### src/rtl/structures.sv
// Shared types for the instruction packer: selector struct, format codes,
// field placement constants and the control FSM encoding.
package structures;

  typedef struct packed {
    logic CB_type;
    logic B_type;
    logic D_type;
  } format_type;

  typedef enum logic [1:0] {
    IDLE = 2'd0,
    RUN  = 2'd1,
    HALT = 2'd2
  } state_t;

  typedef enum logic [1:0] {
    FMT_I  = 2'b00,
    FMT_D  = 2'b01,
    FMT_B  = 2'b10,
    FMT_CB = 2'b11
  } fmt_code_t;

  localparam logic [5:0] I_LSB    = 6'd10;
  localparam logic [5:0] I_WIDTH  = 6'd12;
  localparam logic [5:0] D_LSB    = 6'd12;
  localparam logic [5:0] D_WIDTH  = 6'd9;
  localparam logic [5:0] B_LSB    = 6'd0;
  localparam logic [5:0] B_WIDTH  = 6'd26;
  localparam logic [5:0] CB_LSB   = 6'd5;
  localparam logic [5:0] CB_WIDTH = 6'd19;

  // Multi-hot selectors collapse onto the two-bit code, so CB wins over D|B.
  function automatic fmt_code_t decode_fmt(input format_type f);
    return fmt_code_t'({f.B_type | f.CB_type, f.D_type | f.CB_type});
  endfunction

endpackage

### src/rtl/instr_field_pack.sv
// Combinational immediate insertion and signed range check for one instruction.
module instr_field_pack
  import structures::*;
(
  input  format_type  sel_fmt,
  input  logic [31:0] base_word,
  input  logic [63:0] imm_value,
  output logic [31:0] instr,
  output logic        range_err
);

  logic [5:0]  lsb;
  logic [5:0]  width;
  logic [31:0] mask;
  logic [63:0] upper;

  always_comb begin
    lsb   = I_LSB;
    width = I_WIDTH;
    case (decode_fmt(sel_fmt))
      FMT_D:   begin lsb = D_LSB;  width = D_WIDTH;  end
      FMT_B:   begin lsb = B_LSB;  width = B_WIDTH;  end
      FMT_CB:  begin lsb = CB_LSB; width = CB_WIDTH; end
      default: begin lsb = I_LSB;  width = I_WIDTH;  end
    endcase
  end

  always_comb begin
    mask  = (32'd1 << width) - 32'd1;
    instr = (base_word & ~(mask << lsb)) | ((imm_value[31:0] & mask) << lsb);
    // Bits above the field sign bit must all replicate it for the value to fit.
    upper = $unsigned($signed(imm_value) >>> (width - 6'd1));
    range_err = !((upper == '0) || (upper == '1));
  end

endmodule

### src/rtl/instr_packer.sv
// Streams instructions through the field packer with a one-deep output
// register, address counter, saturating error count and IDLE/RUN/HALT control.
module instr_packer
  import structures::*;
#(
  parameter bit          HALT_ON_ERR = 1'b1,
  parameter logic [63:0] BASE_ADDR   = 64'h0
) (
  input  logic        clk,
  input  logic        reset,
  input  logic        start,
  input  logic        clr,
  input  logic        in_valid,
  output logic        in_ready,
  input  format_type  sel_fmt,
  input  logic [31:0] base_word,
  input  logic [63:0] imm_value,
  output logic        out_valid,
  input  logic        out_ready,
  output logic [31:0] out_instr,
  output logic [63:0] out_addr,
  output logic        range_err,
  output logic [15:0] err_count,
  output logic [1:0]  state_o
);

  state_t      state, state_nxt;
  logic [63:0] addr_cnt;
  logic [31:0] pack_instr;
  logic        pack_err;
  logic        accept;

  instr_field_pack u_pack (
    .sel_fmt   (sel_fmt),
    .base_word (base_word),
    .imm_value (imm_value),
    .instr     (pack_instr),
    .range_err (pack_err)
  );

  // Handshakes: a word moves when valid && ready on a rising edge; out_* hold
  // while out_valid && !out_ready, and intake only runs in RUN.
  assign in_ready = (state == RUN) && (!out_valid || out_ready);
  assign accept   = in_valid && in_ready;
  assign state_o  = state;

  always_comb begin
    state_nxt = state;
    if (clr) begin
      state_nxt = IDLE;
    end else begin
      case (state)
        IDLE:    if (start) state_nxt = RUN;
        RUN:     if (accept && pack_err && HALT_ON_ERR) state_nxt = HALT;
        default: state_nxt = state;
      endcase
    end
  end

  always_ff @(posedge clk or posedge reset) begin
    if (reset) state <= IDLE;
    else       state <= state_nxt;
  end

  always_ff @(posedge clk or posedge reset) begin
    if (reset) begin
      out_valid <= 1'b0;
      out_instr <= 32'h0;
      out_addr  <= BASE_ADDR;
      range_err <= 1'b0;
      err_count <= 16'h0;
      addr_cnt  <= BASE_ADDR;
    end else if (clr) begin
      out_valid <= 1'b0;
      err_count <= 16'h0;
      addr_cnt  <= BASE_ADDR;
    end else if (accept) begin
      out_valid <= 1'b1;
      out_instr <= pack_instr;
      out_addr  <= addr_cnt;
      range_err <= pack_err;
      addr_cnt  <= addr_cnt + 64'd4;
      if (pack_err && (err_count != 16'hFFFF)) err_count <= err_count + 16'd1;
    end else if (out_ready) begin
      out_valid <= 1'b0;
    end
  end

endmodule
### config.mk
export PLATFORM = ihp-sg13g2
export DESIGN_NAME = instr_packer
export DESIGN_NICKNAME = d
export VERILOG_FILES = /design/src/rtl/structures.sv /design/src/rtl/instr_field_pack.sv /design/src/rtl/instr_packer.sv
export SDC_FILE = /design/constraint.sdc
export NUM_CORES = 1
export LEC_CHECK = 0
export BUFFER_PORTS_ARGS = -buffer_cell sg13g2_buf_2
export CORE_ASPECT_RATIO = 0.7
export CORE_MARGIN = 24
export CORE_UTILIZATION = 57
export CTS_CLUSTER_DIAMETER = 50
export CTS_CLUSTER_SIZE = 5
export DETAILED_ROUTE_END_ITERATION = 10
export PLACE_DENSITY_LB_ADDON = 0.08
export SETUP_SLACK_MARGIN = 0.5
export SLEW_MARGIN = 20
export SYNTH_ARGS = -nofsm -noshare
export SYNTH_HDL_FRONTEND = slang
export SYNTH_SLANG_ARGS = --single-unit
### constraint.sdc
create_clock -name clk -period 5.6 [get_ports clk]
set_input_delay 1.4 -clock clk [delete_from_list [all_inputs] [get_ports clk]]
set_output_delay 1.4 -clock clk [all_outputs]
set_load 0.01 [all_outputs]
After elaboration in Yosys (flattened, before gate mapping)
Cells that the tools add are included.
{"block": "classes", "shift": 4, "n_mux": 14, "n_reduce_logical": 17, "add_sub_neg": 4, "n_eq_ne": 8, "bitwise": 7}
{"op": "64-bit 2-to-1 mux", "count": 2}
{"op": "64-bit by 3-bit adder with 64-bit output, second input constant", "count": 1}
{"op": "32-bit AND", "count": 2}
{"op": "64-bit equality test, second input constant", "count": 1}
{"op": "64-bit zero test", "count": 1}
{"op": "32-bit by 4-bit << shifter with 32-bit output", "count": 2}
{"op": "64-bit by 6-bit >>> shifter with 64-bit output", "count": 1}
{"op": "16-bit 2-to-1 mux", "count": 3}
{"op": "32-bit NOT", "count": 1}
{"op": "32-bit bitwise OR", "count": 1}
{"op": "1-bit by 5-bit << shifter with 32-bit output, first input constant", "count": 1}
{"op": "32-bit by 1-bit subtractor with 32-bit output, second input constant", "count": 1}
{"op": "16-bit by 1-bit adder with 16-bit output, second input constant", "count": 1}
{"op": "16-bit != test, second input constant", "count": 1}
{"op": "5-bit case mux with 3 select lines", "count": 1}
{"op": "4-bit case mux with 3 select lines", "count": 1}
{"op": "2-bit 2-to-1 mux", "count": 3}
{"op": "3-bit nonzero test", "count": 2}
{"op": "5-bit by 1-bit subtractor with 6-bit output, second input constant", "count": 1}
{"op": "2-bit by 1-bit equality test with 1-bit output, second input constant", "count": 2}
{"op": "2-bit equality test, second input constant", "count": 2}
{"op": "1-bit logical AND", "count": 4}
{"op": "2-bit case mux with 2 select lines", "count": 1}
{"op": "2-bit AND reduction", "count": 2}
{"op": "10 further kinds", "count": 16}
{"block": "word_totals", "out_inout_bits": 117, "input_bits": 105, "regBits": 180, "wordCells": 61}

Logic depth before layout (Yosys ltp)
Gate-level depths: netlist of run 1.
{"block": "depth", "depth_word": 12, "ltp_mapped": 15, "mapped_depth_nobuf": 9}

Modules after synthesis
A second synthesis of run 1 with hierarchy kept.
{"block": "unflattened", "cells_unflattened": 1201, "hier_area_um2": 19859.0}
{"mod": "instr_packer", "seq_area_each_um2": 8622.0, "cells_per_inst": 676, "n_inst": 1, "area_per_inst_um2": 14446.2}
{"mod": "instr_field_pack", "seq_area_each_um2": 0.0, "cells_per_inst": 525, "n_inst": 1, "area_per_inst_um2": 5412.8}

Least setup slack after synthesis of run 1
No wires, ideal clock.
{"block": "synth_timing", "kind": "input to register", "startpoint": "input port sel_fmt[1] (netlist name)", "endpoint": "register err_count[0]", "setup_ns": 0.126, "path_stages": 13, "arrival_time_ns": 2.840, "path_buffers": 5, "setup_slack_ns": 2.633, "required_ns": 5.474, "path_cell_list": "buf_2 buf_8 buf_4 mux2_1 a221oi_1 nand4_1 nor4_1 and4_1 a221oi_1 buf_2 buf_4 a21o_1 a21oi_1"}
{"block": "synth_via", "elab_chain_cells": 11, "word_cells_on_any_way": 14, "cone_classes": "1 x add/sub; 4 x eq/ne; 1 x shift; 1 x mux; 1 x bitwise; 6 x reduce/logical"}
{"item": "start, declared", "line_no": "instr_packer.sv:15", "source": "input format_type sel_fmt,"}
{"item": "1-bit bitwise OR (*)", "line_no": "structures.sv:35", "source": "return fmt_code_t'({f.B_type | f.CB_type, f.D_type | f.CB_type});"}
{"item": "2-bit equality test or 2-bit by 1-bit equality test with 1-bit output (tied branches)", "line_no": "instr_field_pack.sv:20", "source": "case (decode_fmt(sel_fmt))"}
{"item": "5-bit case mux with 3 select lines (*)", "line_no": "instr_field_pack.sv:20"}
{"item": "5-bit by 1-bit subtractor with 6-bit output (*)", "line_no": "instr_field_pack.sv:32", "source": "upper = $unsigned($signed(imm_value) >>> (width - 6'd1));"}
{"item": "64-bit by 6-bit >>> shifter with 64-bit output (*)", "line_no": "instr_field_pack.sv:32"}
{"item": "64-bit equality test or 64-bit zero test (tied branches)", "line_no": "instr_field_pack.sv:33", "source": "range_err = !((upper == '0) || (upper == '1));"}
{"item": "1-bit logical OR (*)", "line_no": "instr_field_pack.sv:33"}
{"item": "1-bit zero test (*)", "line_no": "instr_field_pack.sv:33"}
{"item": "1-bit logical AND (*)", "line_no": "instr_packer.sv:83", "source": "if (pack_err && (err_count != 16'hFFFF)) err_count <= err_count + 16'd1;"}
{"item": "2-bit nonzero test (no line) (*)"}
{"item": "2-bit AND reduction (no line) (*)"}
{"item": "end signal, assigned", "line_no": "instr_packer.sv:83"}
{"item": "end, declared", "line_no": "instr_packer.sv:23", "source": "output logic [15:0] err_count,"}
Mark *: on every way between the ends. The rest lies on a longest branch, timed or not.
A chain may end at the register's enable or synchronous reset.

Final worst setup path of run 1
{"block": "layout_timing", "startpoint": "input port sel_fmt[0] (netlist name)", "endpoint": "register err_count[5]"}
The elaborated chain is that of the path after synthesis.

==> metrics.txt, run 1 <==
via count 10,000; Post-CTS Setup Repair Bufs 0; smallest hold slack 283 ps; clock sinks 176; largest net degree at the start of global routing 17; # H-tree levels 5; worst-skew pair later-pin latency 370 ps; P per Cell Area 152 nW/µm²; Rel. slew slack 70.1%; Sw Share 19.2%; nets@finish 1,656; number of library cell types mapped by synthesis 41; Hold Crit Depth 2; sequential fraction of the synthesis area 43.9%; Reg area 8620 µm²; DR vias/cell 6.40; post_cts resized 0; VDD IR-drop max 0.00119 V; CP arrival 4360 ps; post-synthesis xor/xnor area fraction 4.51%; cts bufs inserted 49; min cycle time layout 4110 ps; IO Count 222; global-route wire length before repair 73,400 µm; Hold Violations, Final 0; vias in the first global route 10,400; ANT cells 0; CTS Hold Bufs 0; worst-case clock buffer depth 3; Die Y 203 µm; core area 33,500 µm²; post-DR wirelength/cell 31.0 µm; 1st-pass router iterations 7; global route overflow 0; max-fanout violation count 1; fill count 1,636; Overall Power 3.49 mW; n_taps 0; Internal 2.82 mW; Cells after DPL 1,500; Final Skew 10.8 ps; HP Class reg -> reg; Reg clk slew, reported paths 30 ps; placer congestion estimate 0.583; Setup TNS Final 0 ps; final period utilization 73.5%; Starting Density 58.6%; combinational power share 10.9%; CP Capture Type register; Std-Cell Rows 40; Mapped Area 19,600 µm²; chip width 270 µm; mux contribution to synthesized area 8.05%; Detail Route Antenna Nets 0; share of layout cells above drive strength 1 17.4%; Clock power frac 36.3%; initial antenna violation count 0; ys flop type dfrbpq_1; initial DRC count 778; CTS tree done; Setup CP Type in -> reg; max-cap violations 0; post-route core utilization 68.7%; RSZ-0062 raised after global routing no; simple-gate share of the synthesized area 24.6%; Post-Layout Cell Count 1,565; Post-route DRC 0; multi-input logic area 9650 µm²; Mean Syn Cell Area 15.6 µm²; main combinational cell family by area after synthesis simple AND/OR/NAND/NOR gates; CTS root buf buf_8; final wirelength 48,400 µm; CP Launch Type input port; Worst R2R Path Depth 9; # port buffers 210; Seq cells post-synth 176; post-synthesis compound-gate area fraction 12.0%; warnings from Yosys 1; Seq pwr share 52.8%; Slew @ Worst Pin 749 ps; Synth-to-Final Area Change 17.3%; Max Slew Vio Count 0; worst path required time 5840 ps; Post-DP HPWL 38,700 µm; critical path peak fanout 8; NetSw 0.670 mW; Setup-failing EPs final 0; Leak 798 nW; status finished, violations left; synthesized instance count 1,262; violated checks max-fanout violations; Max Fclk 243 MHz; Die ar. 54,900 µm²; Total GRT Usage 11.4%
per-stage QoR:
| stage | setup WS, ps | cell area (µm²) |
|---|---|---|
| global placement | 1240 | 21500 |
| floorplan | 1000 | 19700 |
| global route | 1310 | 23000 |
| finish | 1490 | 23000 |
| CTS | 1600 | 23000 |
| detailed placement | 1250 | 21500 |
cell families (layout without fill, tap and decap cells):
| group | Yosys count | count (layout) |
|---|---|---|
| AO/OA/AOI/OAI | 235 | 235 |
| multiplexers | 86 | 86 |
| flip-flops | 176 | 176 |
| buffers and inverters | 156 | 458 |
| other | 1 | 2 |
| XOR/XNOR | 61 | 61 |
| AND/OR/NAND/NOR | 547 | 547 |
flip-flops by register name (all words and copies together) (netlist names):
| register | cells |
|---|---|
| out_instr | 32 |
| range_err | 1 |
| state_o | 2 |
| out_addr | 62 |
| out_valid | 1 |
| addr_cnt | 62 |
| err_count | 16 |
power by group through the flow:
stage                     combinational, mW  sequential [mW]  clock, mW
after CTS                             0.374             1.84       1.28
final                                 0.379             1.84       1.27
after floorplan                       0.195             1.88          0
after global routing                  0.413             1.85       1.33
after detailed placement              0.372             1.86          0
after global placement                0.368             1.86          0
synth_stat cells (all sizes together), types with 21 or more instances:
master / n / share of area [%]
xor2: 35 / 2.6
inv: 42 / 1.2
nand4: 24 / 1.3
nand3: 80 / 3.7
a21o: 21 / 1.4
nor2b: 31 / 1.5
dfrbpq: 176 / 44
a21oi: 69 / 3.2
xnor2: 26 / 1.9
buf: 114 / 5.8
and2: 30 / 1.4
nand2b: 59 / 2.7
nor3: 35 / 1.7
mux2: 85 / 7.9
nor4: 23 / 1.4
nand2: 107 / 4.0
nor2: 115 / 4.3
o21ai: 105 / 4.8
layer usage:
metal   up-vias  routed length [µm]  share of wire, %  GRT usage (%)
Metal5        -                 342              0.71          0.226
Metal4       20                1450               3.0         0.0860
Metal3      285               23600                49           20.1
Metal2     4642               23000                47           25.5
Metal1     5074                   -                 -              -
cell type report:
| class | count | area share [%] |
|---|---|---|
| flip-flops and latches | 176 | 37.4 |
| clock inverters | 16 | 0.378 |
| tie cells | 2 | 0.0630 |
| multi-input cells | 929 | 41.9 |
| clock buffers | 49 | 6.53 |
| inverters | 42 | 1.01 |
| repair buffers | 351 | 12.7 |
layout by cell type, fill, tap and decap left out, types with 2 or more instances in the layout:
cell type	count
xnor2_1	26
dfrbpq_1	176
nor4_2	2
nor3_1	34
and3_1	10
a221oi_1	20
a21o_1	21
and2_1	30
buf_2	210
buf_1	141
and4_1	10
or2_1	8
nand3_1	80
inv_2	2
nor2_1	114
a22oi_1	20
buf_16	16
tielo	2
nor4_1	21
nor2b_1	30
or2_2	3
inv_1	56
a21oi_1	68
o21ai_1	105
nand4_1	24
buf_8	33
nand3b_1	7
or3_1	2
mux2_1	84
nand2_1	107
xor2_1	35
nand2b_1	59
worst max-delay path, cell delays in order:
cell and delay, ps:
buf_2 90, buf_1 200, buf_1 210, buf_1 170, buf_1 160, buf_1 220, mux2_1 210, o21ai_1 180
nor4_1 100, nand4_1 70, nor4_1 70, a221oi_1 620, buf_1 280, buf_1 170, nand3_1 130, a21oi_1 90
worst paths after layout:
| path | startpoint | end | slack (ps) |
|---|---|---|---|
| setup / recovery | sel_fmt[0] | err_count[5]$_DFFE_PP0P_ | 1490 |
| hold / removal | out_addr[46]$_DFFE_PP0P_ | out_addr[46]$_DFFE_PP0P_ | 280 |
| setup reg to reg | addr_cnt[12]$_DFFE_PP0P_ | addr_cnt[63]$_DFFE_PP0P_ | 3250 |
| hold reg to reg | out_addr[46]$_DFFE_PP0P_ | out_addr[46]$_DFFE_PP0P_ | 280 |
| max in group asynchronous | reset | out_addr[54]$_DFFE_PP0P_ | 3210 |
| min in group asynchronous | reset | addr_cnt[14]$_DFFE_PP0P_ | 1450 |
Power figures use the tool's default switching activity.
==> run 2: changes to the inputs <==
==> constraint.sdc (replaced) <==
create_clock -name clk -period 4.05 [get_ports clk]
set_input_delay 1.0125 -clock clk [delete_from_list [all_inputs] [get_ports clk]]
set_output_delay 1.0125 -clock clk [all_outputs]
set_load 0.01 [all_outputs]
==> run 2 against run 1 <==
  * The flow still finishes with violations (max-fanout violations)
  * Global-route usage rose by 0.057 points
  * Utilization rose by 0.076 points
  * Clock skew rose by 2.5 ps
  * Register-to-register slack got worse by 1400 ps
  * Worst hold slack improved by 1.7 ps
  * Non-clock buffer count rose by 3
  * Sequential power rose by 39%
  * Setup slack got worse by 670 ps
  * Clock-buffer cell count did not move
  * Critical path type unchanged
==> metrics.txt, run 2 (synthesis results as in run 1) <==
status finished, violations left; violated checks max-fanout violations; # port buffers 210 (unchanged); largest net degree at the start of global routing 17 (unchanged); via count 10,200 (+1.8%); RSZ-0062 raised after global routing no; final period utilization 79.7%; Max Fclk 310 MHz; 1st-pass router iterations 5 (-2); CTS root buf buf_8; IO Count 222 (unchanged); global route overflow 0 (unchanged); P per Cell Area 209 nW/µm² (+38%); share of layout cells above drive strength 1 17.5% (+0.094 points); top flop regs addr_cnt (62), out_addr (62), out_instr (32); Reg clk slew, reported paths 30 ps (about the same); chip width 270 µm (unchanged); VDD IR-drop max 0.00404 V (+240%); CP Capture Type register; worst path required time 4290 ps (-1550 ps); DR vias/cell 6.51 (+1.7%); clock sinks 176 (unchanged); Setup-failing EPs final 0 (unchanged); n_taps 0 (unchanged); max-cap violations 0 (unchanged); nets@finish 1,659 (+0.18%); CP cell instances buf_2, buf_1, buf_1, buf_1, a21oi_1, a21oi_1, a21oi_1, nor4_1, nand4_1, nor4_1, a221oi_1, buf_1, a21o_1, a21oi_1; multi-input logic area 9650 µm² (unchanged); Die Y 203 µm (unchanged); kind of cell adding the most delay to the critical path simple AND/OR/NAND/NOR gates; Max Slew Vio Count 0 (unchanged); Slowest cell on crit path nor4_1; Leak 787 nW (-1.4%); post-DR wirelength/cell 31.0 µm (+0.28%); CP Launch Type input port; CP arrival 3470 ps (-890 ps); Reg area 8620 µm² (unchanged); min cycle time layout 3230 ps; CP max stage delay 380 ps (-240 ps); Rel. slew slack 79.8% (+9.7 points); worst-case clock buffer depth 3 (unchanged); Setup TNS Final 0 ps (unchanged); CTS tree done; core area 33,500 µm² (unchanged); Total GRT Usage 11.4% (+0.057 points); Cells after DPL 1,503 (+0.20%); Bufs and invs on worst path 5 (-3); Post-CTS Setup Repair Bufs 0 (unchanged); # H-tree levels 5 (unchanged); most frequent cells in the layout buf_2 (211), dfrbpq_1 (176), buf_1 (143); Post-DP HPWL 38,900 µm (+0.45%); Starting Density 58.6% (unchanged); Die ar. 54,900 µm² (unchanged); Final Skew 13.3 ps (+2.51 ps); Detail Route Antenna Nets 0 (unchanged); CTS Hold Bufs 0 (unchanged); Setup CP Type in -> reg; Overall Power 4.83 mW (+38%); initial antenna violation count 0 (unchanged); Synth-to-Final Area Change 17.4%; Post-Layout Cell Count 1,568 (+0.19%); Hold Violations, Final 0 (unchanged); Post-route DRC 0 (unchanged); post_cts resized 0 (unchanged); HP Class reg -> reg; placer congestion estimate 0.580 (-0.63%); global-route wire length before repair 73,700 µm (+0.42%); Std-Cell Rows 40 (unchanged); critical path peak fanout 8 (unchanged); commonest non-fill, non-tap cell in the layout buf_2; initial DRC count 849 (+9.1%); worst-skew pair later-pin latency 380 ps (about the same); Slew @ Worst Pin 505 ps (-244 ps); ANT cells 0 (unchanged); cts bufs inserted 49 (unchanged); fill count 1,679 (+2.6%); max-fanout violation count 1 (unchanged); vias in the first global route 10,400 (-0.35%); final wirelength 48,700 µm (+0.48%)
==> run 2: cell types whose count changed in the layout (fill, tap and decap cells not counted), sizes merged <==
cell / delta
buf: +3
==> run 2: final timing paths <==
kind	start	endpoint	slack [ps]	cells after the start
worst max-delay path	sel_fmt[0]	err_count[10]$_DFFE_PP0P_	820	14
worst min-delay path	out_instr[9]$_DFFE_PP0P_	out_instr[9]$_DFFE_PP0P_	280	2
worst max register to register	addr_cnt[12]$_DFFE_PP0P_	addr_cnt[63]$_DFFE_PP0P_	1880	10
worst min register to register	out_instr[9]$_DFFE_PP0P_	out_instr[9]$_DFFE_PP0P_	280	2
max in group asynchronous	reset	out_addr[46]$_DFFE_PP0P_	2090	6
min in group asynchronous	reset	err_count[14]$_DFFE_PP0P_	920	2
==> run 2: per-layer routing <==
metal   global-route usage, %  wire, µm  share of wire, %
Metal4                 0.0703      1600               3.3
Metal2                   25.4     22800                47
Metal3                   20.4     23600                48
Metal5                  0.257       673               1.4
==> run 2: layout make-up <==
cell class	instances	share of cell area, %
Multi-Input combinational cell	929	41.9
Sequential cell	176	37.4
Timing Repair Buffer	354	12.8
Clock buffer	49	6.52
Inverter	42	1.01
Clock inverter	16	0.378
Tie cell	2	0.0629
==> run 2: tightest hold or removal path: stages, from the launching register on <==
cell	delay, ps
dfrbpq_1	180
nand2_1	40
o21ai_1	40
==> run 2: per-stage QoR <==
stage               hold WS [ps]  instance area, µm²  setup slack (ps)  util (%)
floorplan                    287               19700              1310         -
global placement             271               21500               604      64.1
detailed placement           275               21500               493      64.1
CTS                          285               23100               901      68.8
global route                 297               23100               753      68.8
finish                       285               23100               821      68.8
==> run 2: where the power goes <==
group	internal [mW]	switching [mW]	total, mW
combinational	0.215	0.312	0.527
sequential	2.50	0.0465	2.55
clock	1.18	0.570	1.75
==> run 3: changes to the inputs <==
--- a/config.mk
+++ b/config.mk
@@ -8,7 +8,7 @@
 export BUFFER_PORTS_ARGS = -buffer_cell sg13g2_buf_2
 export CORE_ASPECT_RATIO = 0.7
 export CORE_MARGIN = 24
-export CORE_UTILIZATION = 57
+export CORE_UTILIZATION = 52
 export CTS_CLUSTER_DIAMETER = 50
 export CTS_CLUSTER_SIZE = 5
 export DETAILED_ROUTE_END_ITERATION = 10
==> constraint.sdc (replaced) <==
create_clock -name clk -period 2.9 [get_ports clk]
set_input_delay 0.725 -clock clk [delete_from_list [all_inputs] [get_ports clk]]
set_output_delay 0.725 -clock clk [all_outputs]
set_load 0.01 [all_outputs]
==> run 3 against run 2 <==
  * The flow still finishes with violations (max-fanout violations)
  * Cell count rose by 4.0%
  * First-iteration DRC count down 8.6%
  * Critical endpoint is now err_count[4]$_DFFE_PP0P_
  * Via count grew 1.2%
  * Worst hold slack worse by 3.9 ps
  * Combinational power rose by 52%
  * Utilization decreased by 3.3 points
  * Die area rose by 7.6%
  * Highest routed layer unchanged
  * Non-clock buffer count grew 62
  * Clock power rose by 41%
  * Total power grew 41%
==> metrics.txt, run 3 (synthesis results as in run 1) <==
most frequent cells in the layout buf_2 (237), dfrbpq_1 (176), buf_1 (144); worst-skew pair later-pin latency 370 ps (about the same); CP Launch Type input port; Reg clk slew, reported paths 30 ps (about the same); RSZ-0062 raised after global routing yes; # port buffers 210 (unchanged); grt Metal3 use 19.7% (-0.75 points); Setup-failing EPs final 0 (unchanged); P per Cell Area 282 nW/µm² (+35%); top flop regs addr_cnt (62), out_addr (62), out_instr (32); VDD IR-drop max 0.00393 V (-2.8%); share of layout cells above drive strength 1 21.4% (+3.9 points); largest net degree at the start of global routing 17 (unchanged); Synth-to-Final Area Change 22.9%; ANT cells 0 (unchanged); FF-to-FF Start err_count[2]$_DFFE_PP0P_; Hold Violations, Final 0 (unchanged); worst path required time 3140 ps (-1150 ps); status finished, violations left; initial antenna violation count 0 (unchanged); Reg area 8620 µm² (unchanged); chip width 280 µm (+3.9%); Post-route DRC 0 (unchanged); post-route core utilization 65.5% (-3.3 points); Slowest cell on crit path a221oi_1; core area 36,900 µm² (+10%); R2R Setup Slk 790 ps (-1090 ps); # H-tree levels 5 (unchanged); CP Capture Type register; critical path peak fanout 8 (unchanged); initial DRC count 776 (-8.6%); grt Metal4 use 0.0361% (-0.034 points); CTS root buf buf_8; Die Y 211 µm (+3.6%); Detail Route Antenna Nets 0 (unchanged); global-route wire length before repair 75,100 µm (+1.8%); CP max stage delay 260 ps (-120 ps); Worst R2R Path Depth 10 (unchanged); Rel. slew slack 84.9% (+5.1 points); post-DR wirelength/cell 31.0 µm (-0.21%); 1st-pass router iterations 5 (unchanged); placer congestion estimate 0.579 (-0.17%); post-place setup slack -37.4 ps (-531 ps); Bufs and invs on worst path 6 (+1); global route overflow 0 (unchanged); GRT Max-Usage Layer Metal2; Starting Density 53.3% (-5.3 points); CP cell instances buf_4, buf_2, buf_2, a21oi_2, buf_1, o21ai_1, nand3_1, nand2b_1, a21oi_1, nor4_2, a221oi_1, buf_4, buf_4, nand3_1, a21oi_1; max-fanout violation count 1 (unchanged); Max Fclk 427 MHz; vias in the first global route 10,600 (+1.8%); fill count 1,907 (+14%); HP Class reg -> reg; IO Count 222 (unchanged); smallest hold slack 281 ps (-3.95 ps); Std-Cell Rows 42 (+5.0%); Leak 941 nW (+20%); commonest non-fill, non-tap cell in the layout buf_2; worst-case clock buffer depth 3 (unchanged); Max Slew Vio Count 0 (unchanged); CP Launch Point sel_fmt[2]; via count 10,300 (+1.2%); DR vias/cell 6.34 (-2.6%); kind of cell adding the most delay to the critical path buffers and inverters; max-cap violations 0 (unchanged); Post-DP HPWL 40,500 µm (+4.0%); Metal2 Usage GRT 24.0% (-1.4 points); final period utilization 80.8%; CTS tree done; critical path capture point err_count[4]$_DFFE_PP0P_; nets@finish 1,721 (+3.7%); Slew @ Worst Pin 378 ps (-128 ps); cell mode on critical path buf_4; Setup TNS Final 0 ps (unchanged); multi-input logic area 9770 µm² (+1.2%); Die ar. 59,000 µm² (+7.6%); Total GRT Usage 10.9% (-0.53 points); Final Skew 11.8 ps (-1.50 ps); CTS Hold Bufs 0 (unchanged); final wirelength 50,500 µm (+3.7%); violated checks max-fanout violations; clock sinks 176 (unchanged); CP arrival 2580 ps (-890 ps); Setup CP Type in -> reg; critical path depth 15 (+1); final worst slack 556 ps (-266 ps); min cycle time layout 2340 ps; reg2reg end err_count[4]$_DFFE_PP0P_; n_taps 0 (unchanged); cts bufs inserted 49 (unchanged)
[run 3: cell count changes in the layout (fill, tap and decap cells not counted), sizes merged]
cell and delta:
buf +62
[run 3: worst reg2reg max path, stage by stage (launching register included)]
cell and delay [ps]:
dfrbpq_1 210, and4_1 200, and4_1 200, and4_1 200, and3_1 140, and2_1 150
nand4_1 340, buf_1 220, and2_1 120, a21o_1 120, a21oi_1 90
[run 3: area by class of cell]
type / count / share of cell area [%]
Clock buffer: 49 / 6.23
Sequential cell: 176 / 35.7
Clock inverter: 16 / 0.361
Inverter: 42 / 0.992
Timing Repair Buffer: 416 / 16.2
Tie cell: 2 / 0.0601
Multi-Input combinational cell: 929 / 40.4
[run 3: layer usage]
layer	routed length (µm)	vias up
Metal5	340	-
Metal4	1730	32
Metal3	24800	372
Metal2	23600	4713
Metal1	-	5212
[run 3: worst min path at each step]
| stage | startpoint | to | slack, ps | depth (start not counted) |
|---|---|---|---|---|
| detailed placement | out_addr[10]$_DFFE_PP0P_ | out_addr[10]$_DFFE_PP0P_ | 280 | 2 |
| global route | out_instr[8]$_DFFE_PP0P_ | out_instr[8]$_DFFE_PP0P_ | 300 | 2 |
| CTS | out_addr[11]$_DFFE_PP0P_ | out_addr[11]$_DFFE_PP0P_ | 280 | 2 |
| floorplan | out_instr[11]$_DFFE_PP0P_ | out_instr[11]$_DFFE_PP0P_ | 290 | 2 |
| finish | out_addr[11]$_DFFE_PP0P_ | out_addr[11]$_DFFE_PP0P_ | 280 | 2 |
| global placement | out_addr[11]$_DFFE_PP0P_ | out_addr[11]$_DFFE_PP0P_ | 270 | 2 |
[run 3: per-stage QoR]
stage               power [mW]  std cells  area [µm²]
CTS                       6.80       1618       23700
finish                    6.82       1630       24100
global placement          4.34       1549       22100
global route              7.02       1630       24100
detailed placement        4.35       1550       22100
floorplan                 3.98       1263       19700
[run 3: power by group]
part / switching [mW] / total, mW / internal (mW)
logic: 0.449 / 0.801 / 0.352
clock network: 0.803 / 2.46 / 1.65
registers: 0.0636 / 3.56 / 3.50
total: 1.32 / 6.82 / 5.50
[run 3: what timing repair did]
item                                    in CTS  in global routing
gates cloned                                 0                  0
setup buffers                                3                 12
pin swaps                                    4                 22
endpoints found under the setup margin      19                 19
gates resized for setup                      4                 41
